[src/rtl/uart_mem_bridge.sv]
// UART command bridge: 8N1 byte commands drive data/address registers and a shared
// multi-channel memory port; read-style commands return multi-byte responses.
module uart_mem_bridge #(
    parameter int CLKS_PER_BIT = 105,
    parameter int DATA_W       = 8,
    parameter int ADDR_W       = 10,
    parameter int N_CH         = 3,
    parameter int RD_LAT       = 1
) (
    input  logic                     i_clk,
    input  logic                     i_rst,
    input  logic                     i_rx,
    output logic                     o_tx,
    output logic [4:0]               o_led,
    output logic [ADDR_W-1:0]        o_mem_addr,
    output logic [DATA_W-1:0]        o_mem_wdata,
    output logic [N_CH-1:0]          o_mem_we,
    output logic [N_CH-1:0]          o_mem_re,
    input  logic [N_CH*DATA_W-1:0]   i_mem_rdata
);

    localparam int CNT_W      = $clog2(CLKS_PER_BIT);
    localparam int DATA_BYTES = DATA_W / 8;
    localparam int ADDR_BYTES = (ADDR_W + 7) / 8;
    localparam logic [CNT_W-1:0] BIT_END  = CNT_W'(CLKS_PER_BIT - 1);
    localparam logic [CNT_W-1:0] HALF_END = CNT_W'(CLKS_PER_BIT / 2 - 1);

    typedef enum logic [1:0] {RX_IDLE, RX_START, RX_DATA, RX_STOP} rx_state_t;
    typedef enum logic [1:0] {TX_IDLE, TX_START, TX_BIT, TX_STOP} tx_state_t;
    typedef enum logic [1:0] {RD_IDLE, RD_WAIT, RD_CAPTURE} rd_state_t;
    typedef enum logic [3:0] {
        OP_DATA_RD = 4'd0, OP_DATA_LD = 4'd1, OP_ADDR_RD = 4'd2, OP_ADDR_LD = 4'd3,
        OP_CH_SEL  = 4'd4, OP_WRITE   = 4'd5, OP_READ    = 4'd6, OP_READ_TX = 4'd7,
        OP_STATUS  = 4'd8
    } opcode_t;

    // ---------------- RX ----------------
    logic                r_rx_s1, r_rx_s2, r_rx_s3;
    rx_state_t           r_rx_state, w_rx_next;
    logic [CNT_W-1:0]    r_rx_cnt;
    logic [2:0]          r_rx_bit;
    logic [7:0]          r_rx_shift;
    logic                w_rx_end, w_rx_valid, w_rx_ferr;

    always_comb begin
        w_rx_next  = r_rx_state;
        w_rx_end   = 1'b0;
        w_rx_valid = 1'b0;
        w_rx_ferr  = 1'b0;
        case (r_rx_state)
            RX_IDLE: begin
                if (r_rx_s3 && !r_rx_s2) w_rx_next = RX_START;
            end
            RX_START: begin
                w_rx_end = (r_rx_cnt == HALF_END);
                if (w_rx_end) w_rx_next = r_rx_s2 ? RX_IDLE : RX_DATA;
            end
            RX_DATA: begin
                w_rx_end = (r_rx_cnt == BIT_END);
                if (w_rx_end && r_rx_bit == 3'd7) w_rx_next = RX_STOP;
            end
            RX_STOP: begin
                w_rx_end = (r_rx_cnt == BIT_END);
                if (w_rx_end) begin
                    w_rx_next  = RX_IDLE;
                    w_rx_valid = r_rx_s2;
                    w_rx_ferr  = !r_rx_s2;
                end
            end
            default: w_rx_next = RX_IDLE;
        endcase
    end

    always_ff @(posedge i_clk) begin
        if (i_rst) begin
            r_rx_s1    <= 1'b1;
            r_rx_s2    <= 1'b1;
            r_rx_s3    <= 1'b1;
            r_rx_state <= RX_IDLE;
            r_rx_cnt   <= '0;
            r_rx_bit   <= '0;
            r_rx_shift <= '0;
        end else begin
            r_rx_s1    <= i_rx;
            r_rx_s2    <= r_rx_s1;
            r_rx_s3    <= r_rx_s2;
            r_rx_state <= w_rx_next;
            r_rx_cnt   <= (r_rx_state == RX_IDLE || w_rx_end) ? '0 : r_rx_cnt + CNT_W'(1);
            if (r_rx_state == RX_IDLE) r_rx_bit <= '0;
            if (r_rx_state == RX_DATA && w_rx_end) begin
                r_rx_shift <= {r_rx_s2, r_rx_shift[7:1]};
                r_rx_bit   <= r_rx_bit + 3'd1;
            end
        end
    end

    // ---------------- Command decode ----------------
    logic [DATA_W-1:0]   r_data;
    logic [ADDR_W-1:0]   r_addr;
    logic [1:0]          r_ch;
    logic [4:0]          r_led;
    logic [N_CH-1:0]     r_we, r_re;
    logic                r_err_ovf, r_err_frame, r_err_cmd;
    logic                r_wr_inc, r_rd_inc, r_rd_tx, r_tx_pend;
    rd_state_t           r_rd_state, w_rd_next;
    logic [1:0]          r_rd_cnt;

    logic [3:0]          w_op, w_arg;
    logic                w_tx_op, w_tx_busy, w_exec, w_drop, w_bad_cmd, w_ch_ok, w_rd_start;
    logic [N_CH-1:0]     w_ch_onehot;
    logic [DATA_W-1:0]   w_rdata_sel;
    logic [7:0]          w_status;

    assign w_op     = r_rx_shift[3:0];
    assign w_arg    = r_rx_shift[7:4];
    assign w_status = {r_err_ovf, r_err_frame, r_err_cmd, 1'b0, 2'b00, r_ch};

    tx_state_t           r_tx_state;
    assign w_tx_busy = (r_tx_state != TX_IDLE) || r_rd_tx || r_tx_pend;

    always_comb begin
        w_tx_op    = (w_op == OP_DATA_RD) || (w_op == OP_ADDR_RD) ||
                     (w_op == OP_READ_TX) || (w_op == OP_STATUS);
        // TX-producing commands are dropped whole while a response is pending
        w_exec     = w_rx_valid && !(w_tx_op && w_tx_busy);
        w_drop     = w_rx_valid && w_tx_op && w_tx_busy;
        w_ch_ok    = {28'd0, w_arg} < 32'(N_CH);
        w_bad_cmd  = w_rx_valid && ((w_op > 4'd8) || (w_op == OP_CH_SEL && !w_ch_ok));
        w_rd_start = w_exec && (w_op == OP_READ || w_op == OP_READ_TX);
        w_ch_onehot = '0;
        w_rdata_sel = '0;
        for (int unsigned k = 0; k < N_CH; k++) begin
            if (r_ch == 2'(k)) begin
                w_ch_onehot[k] = 1'b1;
                w_rdata_sel    = i_mem_rdata[k*DATA_W +: DATA_W];
            end
        end
    end

    always_comb begin
        w_rd_next = r_rd_state;
        case (r_rd_state)
            RD_IDLE:    if (w_rd_start) w_rd_next = RD_WAIT;
            RD_WAIT:    if (r_rd_cnt == 2'(RD_LAT - 1)) w_rd_next = RD_CAPTURE;
            RD_CAPTURE: w_rd_next = RD_IDLE;
            default:    w_rd_next = RD_IDLE;
        endcase
    end

    always_ff @(posedge i_clk) begin
        if (i_rst) begin
            r_data      <= '0;
            r_addr      <= '0;
            r_ch        <= '0;
            r_led       <= '0;
            r_we        <= '0;
            r_re        <= '0;
            r_err_ovf   <= 1'b0;
            r_err_frame <= 1'b0;
            r_err_cmd   <= 1'b0;
            r_wr_inc    <= 1'b0;
            r_rd_inc    <= 1'b0;
            r_rd_tx     <= 1'b0;
            r_tx_pend   <= 1'b0;
            r_rd_state  <= RD_IDLE;
            r_rd_cnt    <= '0;
        end else begin
            r_we       <= '0;
            r_re       <= '0;
            r_wr_inc   <= 1'b0;
            r_tx_pend  <= 1'b0;
            r_rd_state <= w_rd_next;
            r_rd_cnt   <= (r_rd_state == RD_WAIT) ? r_rd_cnt + 2'd1 : 2'd0;
            if (w_rx_valid) r_led <= r_rx_shift[4:0];
            if (w_exec) begin
                case (w_op)
                    OP_DATA_LD: r_data <= DATA_W'({r_data, w_arg});
                    OP_ADDR_LD: r_addr <= ADDR_W'({r_addr, w_arg});
                    OP_CH_SEL:  if (w_ch_ok) r_ch <= w_arg[1:0];
                    OP_WRITE: begin
                        r_we     <= w_ch_onehot;
                        r_wr_inc <= w_arg[0];
                    end
                    OP_READ, OP_READ_TX: begin
                        r_re     <= w_ch_onehot;
                        r_rd_inc <= w_arg[0];
                        r_rd_tx  <= (w_op == OP_READ_TX);
                    end
                    OP_STATUS: begin
                        r_err_ovf   <= 1'b0;
                        r_err_frame <= 1'b0;
                        r_err_cmd   <= 1'b0;
                    end
                    default: ;
                endcase
            end
            if (r_wr_inc) r_addr <= r_addr + ADDR_W'(1);
            if (r_rd_state == RD_CAPTURE) begin
                r_data    <= w_rdata_sel;
                r_tx_pend <= r_rd_tx;
                r_rd_tx   <= 1'b0;
                if (r_rd_inc) r_addr <= r_addr + ADDR_W'(1);
            end
            if (w_rx_ferr) r_err_frame <= 1'b1;
            if (w_drop)    r_err_ovf   <= 1'b1;
            if (w_bad_cmd) r_err_cmd   <= 1'b1;
        end
    end

    // ---------------- TX ----------------
    tx_state_t           w_tx_next;
    logic [CNT_W-1:0]    r_tx_cnt;
    logic [2:0]          r_tx_bit;
    logic [7:0]          r_tx_byte;
    logic [23:0]         r_tx_buf;
    logic [1:0]          r_tx_left;
    logic                r_tx;
    logic                w_tx_end, w_tx_load;
    logic [31:0]         w_tx_payload;
    logic [1:0]          w_tx_nbytes;

    always_comb begin
        w_tx_load    = 1'b0;
        w_tx_payload = '0;
        w_tx_nbytes  = '0;
        if (r_tx_pend) begin
            w_tx_load    = 1'b1;
            w_tx_payload = 32'(r_data);
            w_tx_nbytes  = 2'(DATA_BYTES - 1);
        end else if (w_exec) begin
            case (w_op)
                OP_DATA_RD: begin
                    w_tx_load    = 1'b1;
                    w_tx_payload = 32'(r_data);
                    w_tx_nbytes  = 2'(DATA_BYTES - 1);
                end
                OP_ADDR_RD: begin
                    w_tx_load    = 1'b1;
                    w_tx_payload = 32'(r_addr);
                    w_tx_nbytes  = 2'(ADDR_BYTES - 1);
                end
                OP_STATUS: begin
                    w_tx_load    = 1'b1;
                    w_tx_payload = {24'd0, w_status};
                end
                default: ;
            endcase
        end
    end

    always_comb begin
        w_tx_end  = (r_tx_cnt == BIT_END);
        w_tx_next = r_tx_state;
        case (r_tx_state)
            TX_IDLE:  if (w_tx_load) w_tx_next = TX_START;
            TX_START: if (w_tx_end) w_tx_next = TX_BIT;
            TX_BIT:   if (w_tx_end && r_tx_bit == 3'd7) w_tx_next = TX_STOP;
            TX_STOP:  if (w_tx_end) w_tx_next = (r_tx_left != 2'd0) ? TX_START : TX_IDLE;
            default:  w_tx_next = TX_IDLE;
        endcase
    end

    always_ff @(posedge i_clk) begin
        if (i_rst) begin
            r_tx_state <= TX_IDLE;
            r_tx_cnt   <= '0;
            r_tx_bit   <= '0;
            r_tx_byte  <= '0;
            r_tx_buf   <= '0;
            r_tx_left  <= '0;
            r_tx       <= 1'b1;
        end else begin
            r_tx_state <= w_tx_next;
            r_tx_cnt   <= (r_tx_state == TX_IDLE || w_tx_end) ? '0 : r_tx_cnt + CNT_W'(1);
            case (r_tx_state)
                TX_IDLE: if (w_tx_load) begin
                    r_tx_byte <= w_tx_payload[7:0];
                    r_tx_buf  <= w_tx_payload[31:8];
                    r_tx_left <= w_tx_nbytes;
                    r_tx      <= 1'b0;
                end
                TX_START: if (w_tx_end) begin
                    r_tx     <= r_tx_byte[0];
                    r_tx_bit <= '0;
                end
                TX_BIT: if (w_tx_end) begin
                    if (r_tx_bit == 3'd7) begin
                        r_tx <= 1'b1;
                    end else begin
                        r_tx      <= r_tx_byte[1];
                        r_tx_byte <= {1'b0, r_tx_byte[7:1]};
                        r_tx_bit  <= r_tx_bit + 3'd1;
                    end
                end
                TX_STOP: if (w_tx_end && r_tx_left != 2'd0) begin
                    r_tx_left <= r_tx_left - 2'd1;
                    r_tx_byte <= r_tx_buf[7:0];
                    r_tx_buf  <= {8'd0, r_tx_buf[23:8]};
                    r_tx      <= 1'b0;
                end
                default: ;
            endcase
        end
    end

    assign o_tx        = r_tx;
    assign o_led       = r_led;
    assign o_mem_addr  = r_addr;
    assign o_mem_wdata = r_data;
    assign o_mem_we    = r_we;
    assign o_mem_re    = r_re;

endmodule
[config.mk]
export PLATFORM = asap7
export DESIGN_NAME = uart_mem_bridge
export DESIGN_NICKNAME = d
export VERILOG_FILES = /design/src/rtl/uart_mem_bridge.sv
export SDC_FILE = /design/constraint.sdc
export NUM_CORES = 1
export LEC_CHECK = 0
export BUFFER_PORTS_ARGS = -buffer_cell BUFx4_ASAP7_75t_R
export CAP_MARGIN = 20
export CORE_UTILIZATION = 44
export CORNER = WC
export CTS_CLUSTER_DIAMETER = 25
export DETAILED_ROUTE_END_ITERATION = 16
export REMOVE_ABC_BUFFERS = 1
export SYNTH_ARGS = -nofsm -noshare
export SYNTH_HDL_FRONTEND = slang
export SYNTH_SLANG_ARGS = --single-unit
[constraint.sdc]
# times in ps, capacitances in fF
create_clock -name i_clk -period 1030 [get_ports i_clk]
set_clock_uncertainty 10 [all_clocks]
set_input_delay 206 -clock i_clk [delete_from_list [all_inputs] [get_ports i_clk]]
set_output_delay 206 -clock i_clk [all_outputs]
set_load 2 [all_outputs]
* After elaboration in Yosys (flattened, before gate mapping)
Cells that the tools add are included.
Word-level totals: bits of input ports 27, memories kept 0, memory bits (read-only) 0, flip-flop bits (word level) 112, output and inout port bits 30, bits in latches 0, RAM bits 0
Cells by class: shift-type cells 0, muxes and demuxes 71, reductions and logical operators 67, magnitude comparators 2, bitwise logic cells 5, $add $sub $neg 7, equal/unequal tests 36, multipliers 0, div/mod/pow operators 0
Operators with widths (number):
- $mux W8 | 10
- $mux W10 | 7
- $mux W24 | 2
- $pmux W24 S2 | 1
- $pmux W10 S3 | 1
- $mux W2 | 13
- $ne A2 B2 Y1 const B | 13
- $reduce_bool A2 Y1 | 13
- $mux W1 | 24
- $pmux W8 S3 | 1
- $eq A4 B3 Y1 const B | 4
- $pmux W2 S4 | 2
- $reduce_and A4 Y1 | 4
- $mux W3 | 5
- $add A7 B1 Y7 const B | 2
- $eq A7 B7 Y1 const B | 2
- $reduce_or A2 Y1 | 7
- $eq A2 B2 Y1 const B | 6
- $logic_and A1 B1 Y1 | 12
- $reduce_and A2 Y1 | 6
- $add A10 B1 Y10 const B | 1
- $logic_not A2 Y1 | 5
- $logic_or A1 B1 Y1 | 9
- $reduce_or A3 Y1 | 3
- 21 further kinds | 35

* Logic depth before layout (Yosys ltp)
Gate-level depths: netlist (run 1).
depth after elaboration 11, gate-level depth with buffers 10

* Worst setup path before layout (run 1)
No wires, ideal clock.
kind reg2reg, start register r_tx_state[1], end register r_tx_byte[2], buffers on the path 2, period minus slack after synthesis 478.0 ps, data required time 993.1 ps, arrival time 441.1 ps, slack 552.0 ps, cell stages (with the launch flop) 9, cells stage by stage DFFHQNx1 -> BUFx4f -> AND3x2 -> NAND2x1 -> OR5x1 -> AOI22x1 -> AO21x1 -> OA211x2 -> BUFx6f
On the way: cells in the longest elaborated chain, start to end 10
RTL lines:
- start: declaration | RTL line 118 | tx_state_t r_tx_state;
- start signal: assignment | RTL line 273 | r_tx_state <= w_tx_next;
- $reduce_bool A2 Y1 | RTL line 119 | assign w_tx_busy = (r_tx_state != TX_IDLE) || r_rd_tx || r_tx_pend;
- $logic_or A1 B1 Y1 (2 in a row) | RTL line 119
- $logic_and A1 B1 Y1 | RTL line 125 | w_exec = w_rx_valid && !(w_tx_op && w_tx_busy);
- $logic_not A1 Y1 | RTL line 125
- $logic_and A1 B1 Y1 | RTL line 125
- $mux W1 / $mux W10 (equally long branches) | RTL line 230 | end else if (w_exec) begin
- $mux W1 / $mux W10 (equally long branches) | RTL line 226 | if (r_tx_pend) begin
- $ne A2 B2 Y1 (no source line) / $mux W8 (equally long branches)
- $reduce_and A5 Y1 (no source line) / $pmux W8 S3 (equally long branches)
- end signal: assignment | RTL line 277 | r_tx_byte <= w_tx_payload[7:0];
- end signal: assignment | RTL line 291 | r_tx_byte <= {1'b0, r_tx_byte[7:1]};
- end signal: assignment | RTL line 297 | r_tx_byte <= r_tx_buf[7:0];
- end: declaration | RTL line 214 | logic [7:0] r_tx_byte;
Parallel ways exist; a longest one is shown, timed or not. The select of a mux whose other input is x is not followed. A chain may end at the register's enable or synchronous reset.

* Final worst setup path (run 1)
start register r_tx_state[1], end register r_tx_byte[4]
Same word-level chain as after synthesis.

==> results of run 1 <==
power groups by stage:
stage                     Clock [mW]  Sequential [mW]  Combinational (mW)
final                         0.0515           0.0840              0.0115
after global placement             0           0.0874              0.0114
after CTS                     0.0525           0.0839              0.0115
after floorplan                    0           0.0873             0.00771
after detailed placement           0           0.0874              0.0114
after global routing          0.0554           0.0840              0.0120
registers in the layout, indices dropped and copies added, names as in the netlist, 2 cells and up:
| register | flops |
|---|---|
| o_led | 5 |
| o_mem_addr | 10 |
| o_mem_re | 3 |
| o_mem_wdata | 8 |
| o_mem_we | 3 |
| r_ch | 2 |
| r_rd_cnt | 2 |
| r_rd_state | 2 |
| r_rx_bit | 3 |
| r_rx_cnt | 7 |
| r_rx_shift | 8 |
| r_rx_state | 2 |
| r_tx_bit | 3 |
| r_tx_buf | 2 |
| r_tx_byte | 8 |
| r_tx_cnt | 7 |
| r_tx_left | 2 |
| r_tx_state | 2 |
Yosys cell counts, drive strengths merged (2+ instances only):
library cell / instances
DFFHQN: 90
INV: 75
BUF: 53
NAND2: 45
AO21: 41
OA211: 40
AND3: 39
AND2: 37
OA21: 28
NOR2: 24
OR3: 19
AND4: 16
AOI21: 14
OR2: 13
AO221: 11
OR4: 10
AO32: 8
OAI21: 6
AOI22: 5
XOR2: 5
OR5: 4
AOI211: 3
AOI221: 3
AND5: 2
through the flow:
step,instances,hold WS (ps),power [mW]
2_1_floorplan,543,57.4,0.0950
3_3_place_gp,694,59.1,0.0988
3_5_place_dp,694,58.7,0.0989
4_1_cts,710,59.4,0.148
5_1_grt,710,62.8,0.151
6_report,710,58.7,0.147
routing by layer:
layer,vias to the layer above,track usage [%],routed length [um]
M4,55,1.60,90
M5,0,2.49,42
M3,237,16.3,735
M2,2836,19.7,624
M7,-,0,0
M1,2078,-,-
M6,0,0,0
worst min-delay path by stage:
stage,from,end,slack (ps),cells past startpoint
after floorplan,r_rx_s1,r_rx_s2,57,1
after global placement,r_rx_s1,r_rx_s2,59,1
after detailed placement,r_rx_s1,r_rx_s2,59,1
after CTS,r_rx_s1,r_rx_s2,59,1
after global routing,r_rx_s1,r_rx_s2,63,1
final,r_rx_s1,r_rx_s2,59,1
cell usage in the layout, fill, tap and decap left out:
master | Yosys | final
AND5x1_ASAP7_75t_R | 2 | 2
INVx2_ASAP7_75t_R | 0 | 1
XOR2x2_ASAP7_75t_R | 5 | 5
BUFx4f_ASAP7_75t_R | 1 | 1
AOI21x1_ASAP7_75t_R | 14 | 14
NOR3x1_ASAP7_75t_R | 1 | 1
DFFHQNx1_ASAP7_75t_R | 90 | 90
OR4x1_ASAP7_75t_R | 10 | 10
OR3x1_ASAP7_75t_R | 19 | 19
AOI221x1_ASAP7_75t_R | 3 | 3
BUFx4_ASAP7_75t_R | 0 | 65
OA21x2_ASAP7_75t_R | 28 | 28
AND2x2_ASAP7_75t_R | 37 | 37
BUFx2_ASAP7_75t_R | 42 | 4
OR5x2_ASAP7_75t_R | 1 | 1
NOR2x1_ASAP7_75t_R | 24 | 24
OAI21x1_ASAP7_75t_R | 6 | 6
AO21x1_ASAP7_75t_R | 41 | 41
INVx1_ASAP7_75t_R | 74 | 73
AOI22x1_ASAP7_75t_R | 5 | 5
OR5x1_ASAP7_75t_R | 3 | 3
NAND2x1_ASAP7_75t_R | 44 | 44
AND3x2_ASAP7_75t_R | 2 | 2
AO211x2_ASAP7_75t_R | 1 | 1
AND4x2_ASAP7_75t_R | 4 | 4
OA211x2_ASAP7_75t_R | 40 | 40
AOI211x1_ASAP7_75t_R | 3 | 3
NAND2x2_ASAP7_75t_R | 1 | 1
BUFx10_ASAP7_75t_R | 0 | 3
AO22x1_ASAP7_75t_R | 1 | 1
AO32x1_ASAP7_75t_R | 8 | 8
AND3x1_ASAP7_75t_R | 37 | 37
NAND3x1_ASAP7_75t_R | 1 | 1
OR2x2_ASAP7_75t_R | 13 | 13
AND4x1_ASAP7_75t_R | 12 | 12
INVx3_ASAP7_75t_R | 1 | 1
AO221x1_ASAP7_75t_R | 11 | 11
XNOR2x2_ASAP7_75t_R | 1 | 1
logic make-up (layout without fill, tap and decap cells):
| kind of cell | after synthesis | after routing | share of synthesized area, % |
|---|---|---|---|
| buffers and inverters | 128 | 148 | 10.9 |
| AOI/OAI and AO/OA | 161 | 161 | 25.1 |
| xor gates and xnor gates | 6 | 6 | 1.32 |
| DFF | 90 | 90 | 36.1 |
| and+or+nand+nor | 211 | 211 | 26.6 |
critical path, cell delays in order (launching register included):
cell and delay [ps]:
DFFHQNx1_ASAP7_75t_R 170, AND3x2_ASAP7_75t_R 91, NAND2x1_ASAP7_75t_R 18, OR5x1_ASAP7_75t_R 91, AOI22x1_ASAP7_75t_R 75, NAND2x2_ASAP7_75t_R 49, OA211x2_ASAP7_75t_R 58
cell type report:
class	count	area (sq um)	area share [%]
flip-flops and latches	90	26.2	33.5
clock buffers	16	1.87	2.38
inverters	75	3.32	4.24
well taps	94	2.74	3.49
multi-input cells	378	38.5	49.1
repair buffers	57	5.79	7.38
==> results.txt, run 1 <==
----------------------------------------------------
[Outcome]
  Status ... completed

[Clock network]
  Number of clock sinks ... 90
  Cells resized by post-CTS repair ... 0
  Hold Buf Count CTS ... 0
  Clock tree from TritonCTS ... done
  Worst-skew pair later-pin latency ... 95 ps
  Max Buffers Root-to-Sink ... 2
  CTS Root Buffer Type ... BUFx4_ASAP7_75t_R
  H-Tree Level Count ... 3
  Number of buffers created by CTS ... 9
  Post-CTS setup buffer count ... 0
  Clock-pin slew of the registers on the worst-case setup and hold paths ... 38 ps

[Setup path]
  Max Fanout on Critical Path ... 20
  Worst Reg2Reg Path Length in Cells ... 6
  End of the critical path ... r_tx_byte[4]
  Start point of the critical path ... r_tx_state[1]
  Critical Setup Path Class ... flip-flop to flip-flop
  Worst r2r dst ... r_tx_byte[4]
  Reg-to-reg setup timing slack ... 458 ps
  Critical Path End Type ... flip-flop
  Startpoint types ... flip-flop
  Worst endpoint data arrival time ... 652 ps
  Crit Reg-Reg Startpoint ... r_tx_state[1]
  Endpoint required time on the critical path ... 1109 ps

[Synthesis]
  Proportion of synthesized flip-flops having asynchronous set or reset ... 0%
  Cell area after synthesis ... 72.7 sq um
  Per-instance average area after synthesis ... 0.122 sq um
  Top cell type's share of synthesized area ... 36.1%
  Number of synthesis warnings ... 1
  Main area contributors after synthesis ... DFFHQNx1_ASAP7_75t_R 36%, OA211x2_ASAP7_75t_R 6.4%, NAND2x1_ASAP7_75t_R 5.3%, AO21x1_ASAP7_75t_R 4.9%, AND2x2_ASAP7_75t_R 4.5%
  Number of distinct library cell variants in the gate-level netlist after synthesis ... 36
  Most area-hungry cell type in the Yosys netlist ... DFFHQNx1_ASAP7_75t_R
  Number of flip-flops and latches in the synthesized netlist ... 90
  Share of synthesized area occupied by flip-flops and latches ... 36.1%
  Synth Flop Type ... DFFHQNx1_ASAP7_75t_R
  Count of mapped cells out of synthesis ... 596

[Worst hold path]
  Worst min path class ... flip-flop to flip-flop

[Power]
  Part of the total power dissipated in sequential elements ... 57.1%
  Power density over cell area ... 1870 nW/um^2
  Relative contribution of combinational cells to total power ... 7.8%
  Leakage power figure ... 1120 nW
  Share of total power consumed by net switching ... 21.7%
  Portion of total power attributed to the clock network ... 35.1%
  Cell internal power dissipation ... 0.114 mW
  Worst supply voltage drop on vdd ... 0.606 mV
  Net switching power ... 0.0319 mW

[Global routing]
  GRT Residual Overflow ... 0
  GRT Util Overall ... 8.26%
  First-pass GRT wire length ... 2390 um
  Vias in the first global route ... 4807
  Maximum number of pins on one net before global-route repair ... 35

[Layout]
  Layout Nets ... 638
  Filler Cells Inserted ... 860
  Post-layout util ... 48.3%
  Count of antenna diodes in the layout ... 0
  Fraction of layout cells with a size suffix above 1 ... 33.8%
  Area Overhead vs Synth ... 7.94%
  Non-Filler Cell Area, Final ... 78.5 sq um

[Floorplan]
  Die boundary width ... 14.9 um
  Num rows ... 47
  Area of the core ... 162 sq um
  Vertical die dimension ... 14.9 um
  Starting Density ... 44.8%
  Total Die Area ... 221 sq um
  Io pins ... 57

[Drt]
  Wire length per cell after detailed routing ... 2.10 um
  DR vias ... 5206
  Number of iterations in the first detailed-routing pass ... 4
  Number of nets still failing antenna checks after routing ... 0
  Per-cell via count in the routed design ... 7.33
  DRC violations left ... 0
  First DRT Iteration DRCs ... 151
  Final Routed Wirelength ... 1490 um

[Placed design]
  Post-Place Worst Slack ... 387 ps
  Dpl hpwl ... 1120 um
  Post-detailed-placement cell area ... 76.6 sq um
  Number of port buffers ... 56
  GPL Wtd Cong ... 0.608

[Timing]
  Endpoints failing hold ... 0
  Actual transition at the worst max-transition pin ... 236 ps
  Number of max-slew violations in the final report ... 0
  Crit path time final ... 572 ps
  Unrepaired setup endpoints after global routing ... false
  Max-slew headroom ... 26.2%
  Number of failing setup endpoints in the final timing report ... 0
  Fraction of the cycle the final worst path needs ... 55.6%
  Fin Setup TNS ... 0 ps
  Maximum clock frequency ... 1750 MHz
  Final WS setup ... 458 ps

[Flow run]
  Reported max-cap violation count ... 0

----------------------------------------------------
(Power assumes the default switching activity.)
==> inputs of run 2 (changes only) <==
--- a/config.mk
+++ b/config.mk
@@ -5,12 +5,14 @@
 export SDC_FILE = /design/constraint.sdc
 export NUM_CORES = 1
 export LEC_CHECK = 0
+export ABC_AREA = 1
 export BUFFER_PORTS_ARGS = -buffer_cell BUFx4_ASAP7_75t_R
 export CAP_MARGIN = 20
 export CORE_UTILIZATION = 44
 export CORNER = WC
 export CTS_CLUSTER_DIAMETER = 25
 export DETAILED_ROUTE_END_ITERATION = 16
+export PLACE_DENSITY = 0.66
 export REMOVE_ABC_BUFFERS = 1
 export SYNTH_ARGS = -nofsm -noshare
 export SYNTH_HDL_FRONTEND = slang
==> constraint.sdc (replaced) <==
# times in ps, capacitances in fF
create_clock -name i_clk -period 520 [get_ports i_clk]
set_clock_uncertainty 10 [all_clocks]
set_input_delay 104 -clock i_clk [delete_from_list [all_inputs] [get_ports i_clk]]
set_output_delay 104 -clock i_clk [all_outputs]
set_load 2 [all_outputs]
==> results.txt, run 2 <==
----------------------------------------------------
[Power]
  Net switching power ... 0.111 mW (+250%)
  Leakage power figure ... 1190 nW (+6.5%)
  Relative contribution of combinational cells to total power ... 22.9% (+15 points)
  Part of the total power dissipated in sequential elements ... 50.3% (-6.8 points)
  Power density over cell area ... 3950 nW/um^2 (+110%)
  Portion of total power attributed to the clock network ... 26.8% (-8.3 points)
  Total design power ... 0.352 mW (+140%)
  Worst supply voltage drop on vdd ... 1.73 mV (+180%)
  Share of total power consumed by net switching ... 31.4% (+9.7 points)
  Cell internal power dissipation ... 0.240 mW (+110%)

[Layout]
  Post-layout util ... 50.3% (+2.0 points)
  Final Non-Filler Cells ... 832 (+17%)
  Non-Filler Cell Area, Final ... 89.1 sq um (+14%)
  Commonest cells after routing, fill and taps aside ... 99 x INVx1_ASAP7_75t_R, 90 x DFFHQNx1_ASAP7_75t_R, 74 x NAND2x1_ASAP7_75t_R
  Layout Nets ... 756 (+18%)
  Count of antenna diodes in the layout ... 0 (unchanged)
  Area Overhead vs Synth ... 12.4%
  Fraction of layout cells with a size suffix above 1 ... 24.7% (-9.1 points)
  Commonest non-fill, non-tap cell in the layout ... INVx1_ASAP7_75t_R
  Flip-flop count of the largest register after layout ... 10 (unchanged)

[Floorplan]
  Io pins ... 57 (unchanged)
  Die boundary width ... 15.4 um (+3.8%)
  Starting Density ... 44.7% (about the same)
  Total Die Area ... 238 sq um (+7.8%)
  Num rows ... 49 (+4.3%)
  Area of the core ... 177 sq um (+9.1%)
  Vertical die dimension ... 15.4 um (+3.8%)

[Drt]
  Wire length per cell after detailed routing ... 1.87 um (-11%)
  DR vias ... 5529 (+6.2%)
  Final Routed Wirelength ... 1550 um (+4.1%)
  DRC violations left ... 0 (unchanged)
  First DRT Iteration DRCs ... 160 (+6.0%)
  Per-cell via count in the routed design ... 6.65 (-9.4%)
  Number of nets still failing antenna checks after routing ... 0 (unchanged)
  Number of iterations in the first detailed-routing pass ... 3 (-1)

[Setup path]
  Reg-to-reg setup timing slack ... 29 ps (-428 ps)
  Max Fanout on Critical Path ... 10 (-50%)
  End of the critical path ... r_ch[0]
  Crit Reg-Reg Startpoint ... r_rx_shift[1]
  Endpoint required time on the critical path ... 580 ps (-529 ps)
  Critical Setup Path Class ... flip-flop to flip-flop
  Start point of the critical path ... r_rx_shift[1]
  Worst r2r dst ... r_ch[0]
  Worst Reg2Reg Path Length in Cells ... 10 (+4)
  Worst endpoint data arrival time ... 551 ps (-101 ps)
  Startpoint types ... flip-flop
  Critical Path End Type ... flip-flop

[Synthesis]
  Leading post-synthesis cells by instance count ... 100 x INVx1_ASAP7_75t_R, 90 x DFFHQNx1_ASAP7_75t_R, 74 x NAND2x1_ASAP7_75t_R
  Share of synthesized area occupied by flip-flops and latches ... 33.1% (-3.0 points)
  Top cell type's share of synthesized area ... 33.1% (-3.0 points)
  Number of flip-flops and latches in the synthesized netlist ... 90 (unchanged)
  Most area-hungry cell type in the Yosys netlist ... DFFHQNx1_ASAP7_75t_R
  Per-instance average area after synthesis ... 0.119 sq um (-2.4%)
  Cell area after synthesis ... 79.2 sq um (+9.0%)
  Synth Flop Type ... DFFHQNx1_ASAP7_75t_R
  Number of synthesis warnings ... 1 (unchanged)
  Proportion of synthesized flip-flops having asynchronous set or reset ... 0% (unchanged)
  Main area contributors after synthesis ... DFFHQNx1_ASAP7_75t_R 33%, AOI21x1_ASAP7_75t_R 9.1%, NAND2x1_ASAP7_75t_R 8.2%, NOR2x1_ASAP7_75t_R 7.3%, INVx1_ASAP7_75t_R 5.5%
  Number of distinct library cell variants in the gate-level netlist after synthesis ... 38 (+5.6%)
  Leading cell type by number of instances after synthesis ... INVx1_ASAP7_75t_R
  Count of mapped cells out of synthesis ... 666 (+12%)

[Placed design]
  Post-detailed-placement cell area ... 87.4 sq um (+14%)
  Number of port buffers ... 56 (unchanged)
  Dpl hpwl ... 1230 um (+10%)
  GPL Wtd Cong ... 0.572 (-6.0%)
  Count of placed standard cells including taps ... 816 (+18%)

[Timing]
  Max-slew headroom ... 29.0% (+2.8 points)
  Number of max-slew violations in the final report ... 0 (unchanged)
  Maximum clock frequency ... 2040 MHz (+17%)
  Number of failing setup endpoints in the final timing report ... 0 (unchanged)
  Fraction of the cycle the final worst path needs ... 94.3% (+39 points)
  Unrepaired setup endpoints after global routing ... false
  Crit path time final ... 491 ps (-81.9 ps)
  Endpoints failing hold ... 0 (unchanged)
  Actual transition at the worst max-transition pin ... 227 ps (-8.85 ps)

[Global routing]
  First-pass GRT wire length ... 2570 um (+7.6%)
  GRT Util Overall ... 8.14% (-0.12 points)
  Maximum number of pins on one net before global-route repair ... 41 (+17%)
  GRT Residual Overflow ... 0 (unchanged)
  Vias in the first global route ... 5470 (+14%)

[Worst hold path]
  Hold path startpoint ... i_rx
  Worst min path class ... input pin to flip-flop

[Clock network]
  H-Tree Level Count ... 3 (unchanged)
  Clock tree from TritonCTS ... done
  Clock-pin slew of the registers on the worst-case setup and hold paths ... 42 ps (+4 ps)
  CTS Root Buffer Type ... BUFx4_ASAP7_75t_R
  Hold Buf Count CTS ... 0 (unchanged)
  Max Buffers Root-to-Sink ... 2 (unchanged)
  Number of clock sinks ... 90 (unchanged)
  Worst-skew pair later-pin latency ... 97 ps (+2 ps)
  Post-CTS setup buffer count ... 0 (unchanged)
  Cells resized by post-CTS repair ... 0 (unchanged)
  Number of buffers created by CTS ... 9 (unchanged)

[Flow run]
  Reported max-cap violation count ... 0 (unchanged)

[Outcome]
  Status ... completed

----------------------------------------------------
## run 2: cell types whose count changed after synthesis, sizes merged, moves of 24 or more
cell   previous run  this run
BUF              53        29
NOR2             24        68
INV              75       108
OA211            40         8
AOI21            14        62
NAND2            45        81
## run 2: worst min-delay path by stage
stage	cells past startpoint	slack, ps	to
2_1_floorplan	1	57	r_rx_s2
3_3_place_gp	1	60	r_rx_s2
3_5_place_dp	1	61	r_rx_s2
4_1_cts	2	36	r_rx_s1
5_1_grt	2	32	r_rx_s1
6_report	2	40	r_rx_s1
## run 2: worst max-delay path, stage by stage (launching register included)
cell and delay [ps]:
DFFHQNx1_ASAP7_75t_R 120, INVx6_ASAP7_75t_R 34, NAND2x2_ASAP7_75t_R 26, NOR2x1_ASAP7_75t_R 27, OAI21x1_ASAP7_75t_R 49, NAND2x2_ASAP7_75t_R 37, INVx2_ASAP7_75t_R 21, BUFx2_ASAP7_75t_R 50
AND3x4_ASAP7_75t_R 52, NAND2x1_ASAP7_75t_R 17, AOI21x1_ASAP7_75t_R 19
## run 2: power by group through the flow
stage / sequential (mW) / clock (mW) / combinational (mW)
after global placement: 0.184 / 0 / 0.0795
after detailed placement: 0.184 / 0 / 0.0803
final: 0.177 / 0.0945 / 0.0805
after global routing: 0.177 / 0.101 / 0.0846
after floorplan: 0.187 / 0 / 0.0585
after CTS: 0.177 / 0.0966 / 0.0805
## run 2: per-stage QoR
stage          setup TNS (ps)  worst slack, ps  hold slack (ps)
2_1_floorplan            -636            -74.0             57.4
3_3_place_gp                0             45.2             59.9
3_5_place_dp                0             35.8             61.5
4_1_cts                     0             28.5             36.1
5_1_grt                     0             10.1             32.0
6_report                    0             29.5             39.7
## run 2: cell families (layout without fill, tap and decap cells)
| kind of cell | after synthesis | after routing | share of synthesized area, % |
|---|---|---|---|
| flip-flops | 90 | 90 | 33.1 |
| buffers and inverters | 137 | 205 | 9.22 |
| XOR/XNOR | 5 | 5 | 1.01 |
| AO/OA/AOI/OAI | 186 | 186 | 25.7 |
| AND/OR/NAND/NOR | 248 | 248 | 30.9 |
## run 2: cell type report
| cell class | count | area (sq um) |
|---|---|---|
| timing repair buffer | 81 | 7.65 |
| clock buffer | 13 | 1.43 |
| inverter | 108 | 4.96 |
| sequential | 90 | 26.2 |
| clock inverter | 3 | 0.248 |
| fill | 916 | 88.1 |
| tap | 98 | 2.86 |
| multi-input combinational | 439 | 45.7 |
## run 2: routing by layer
metal | vias to the layer above | global-route usage [%] | wire length, um
M5 | 0 | 2.27 | 47
M6 | 0 | 0 | 0
M2 | 2968 | 17.6 | 601
M4 | 60 | 1.96 | 80
M1 | 2297 | - | -
M7 | - | 0 | 0
M3 | 204 | 17.5 | 825
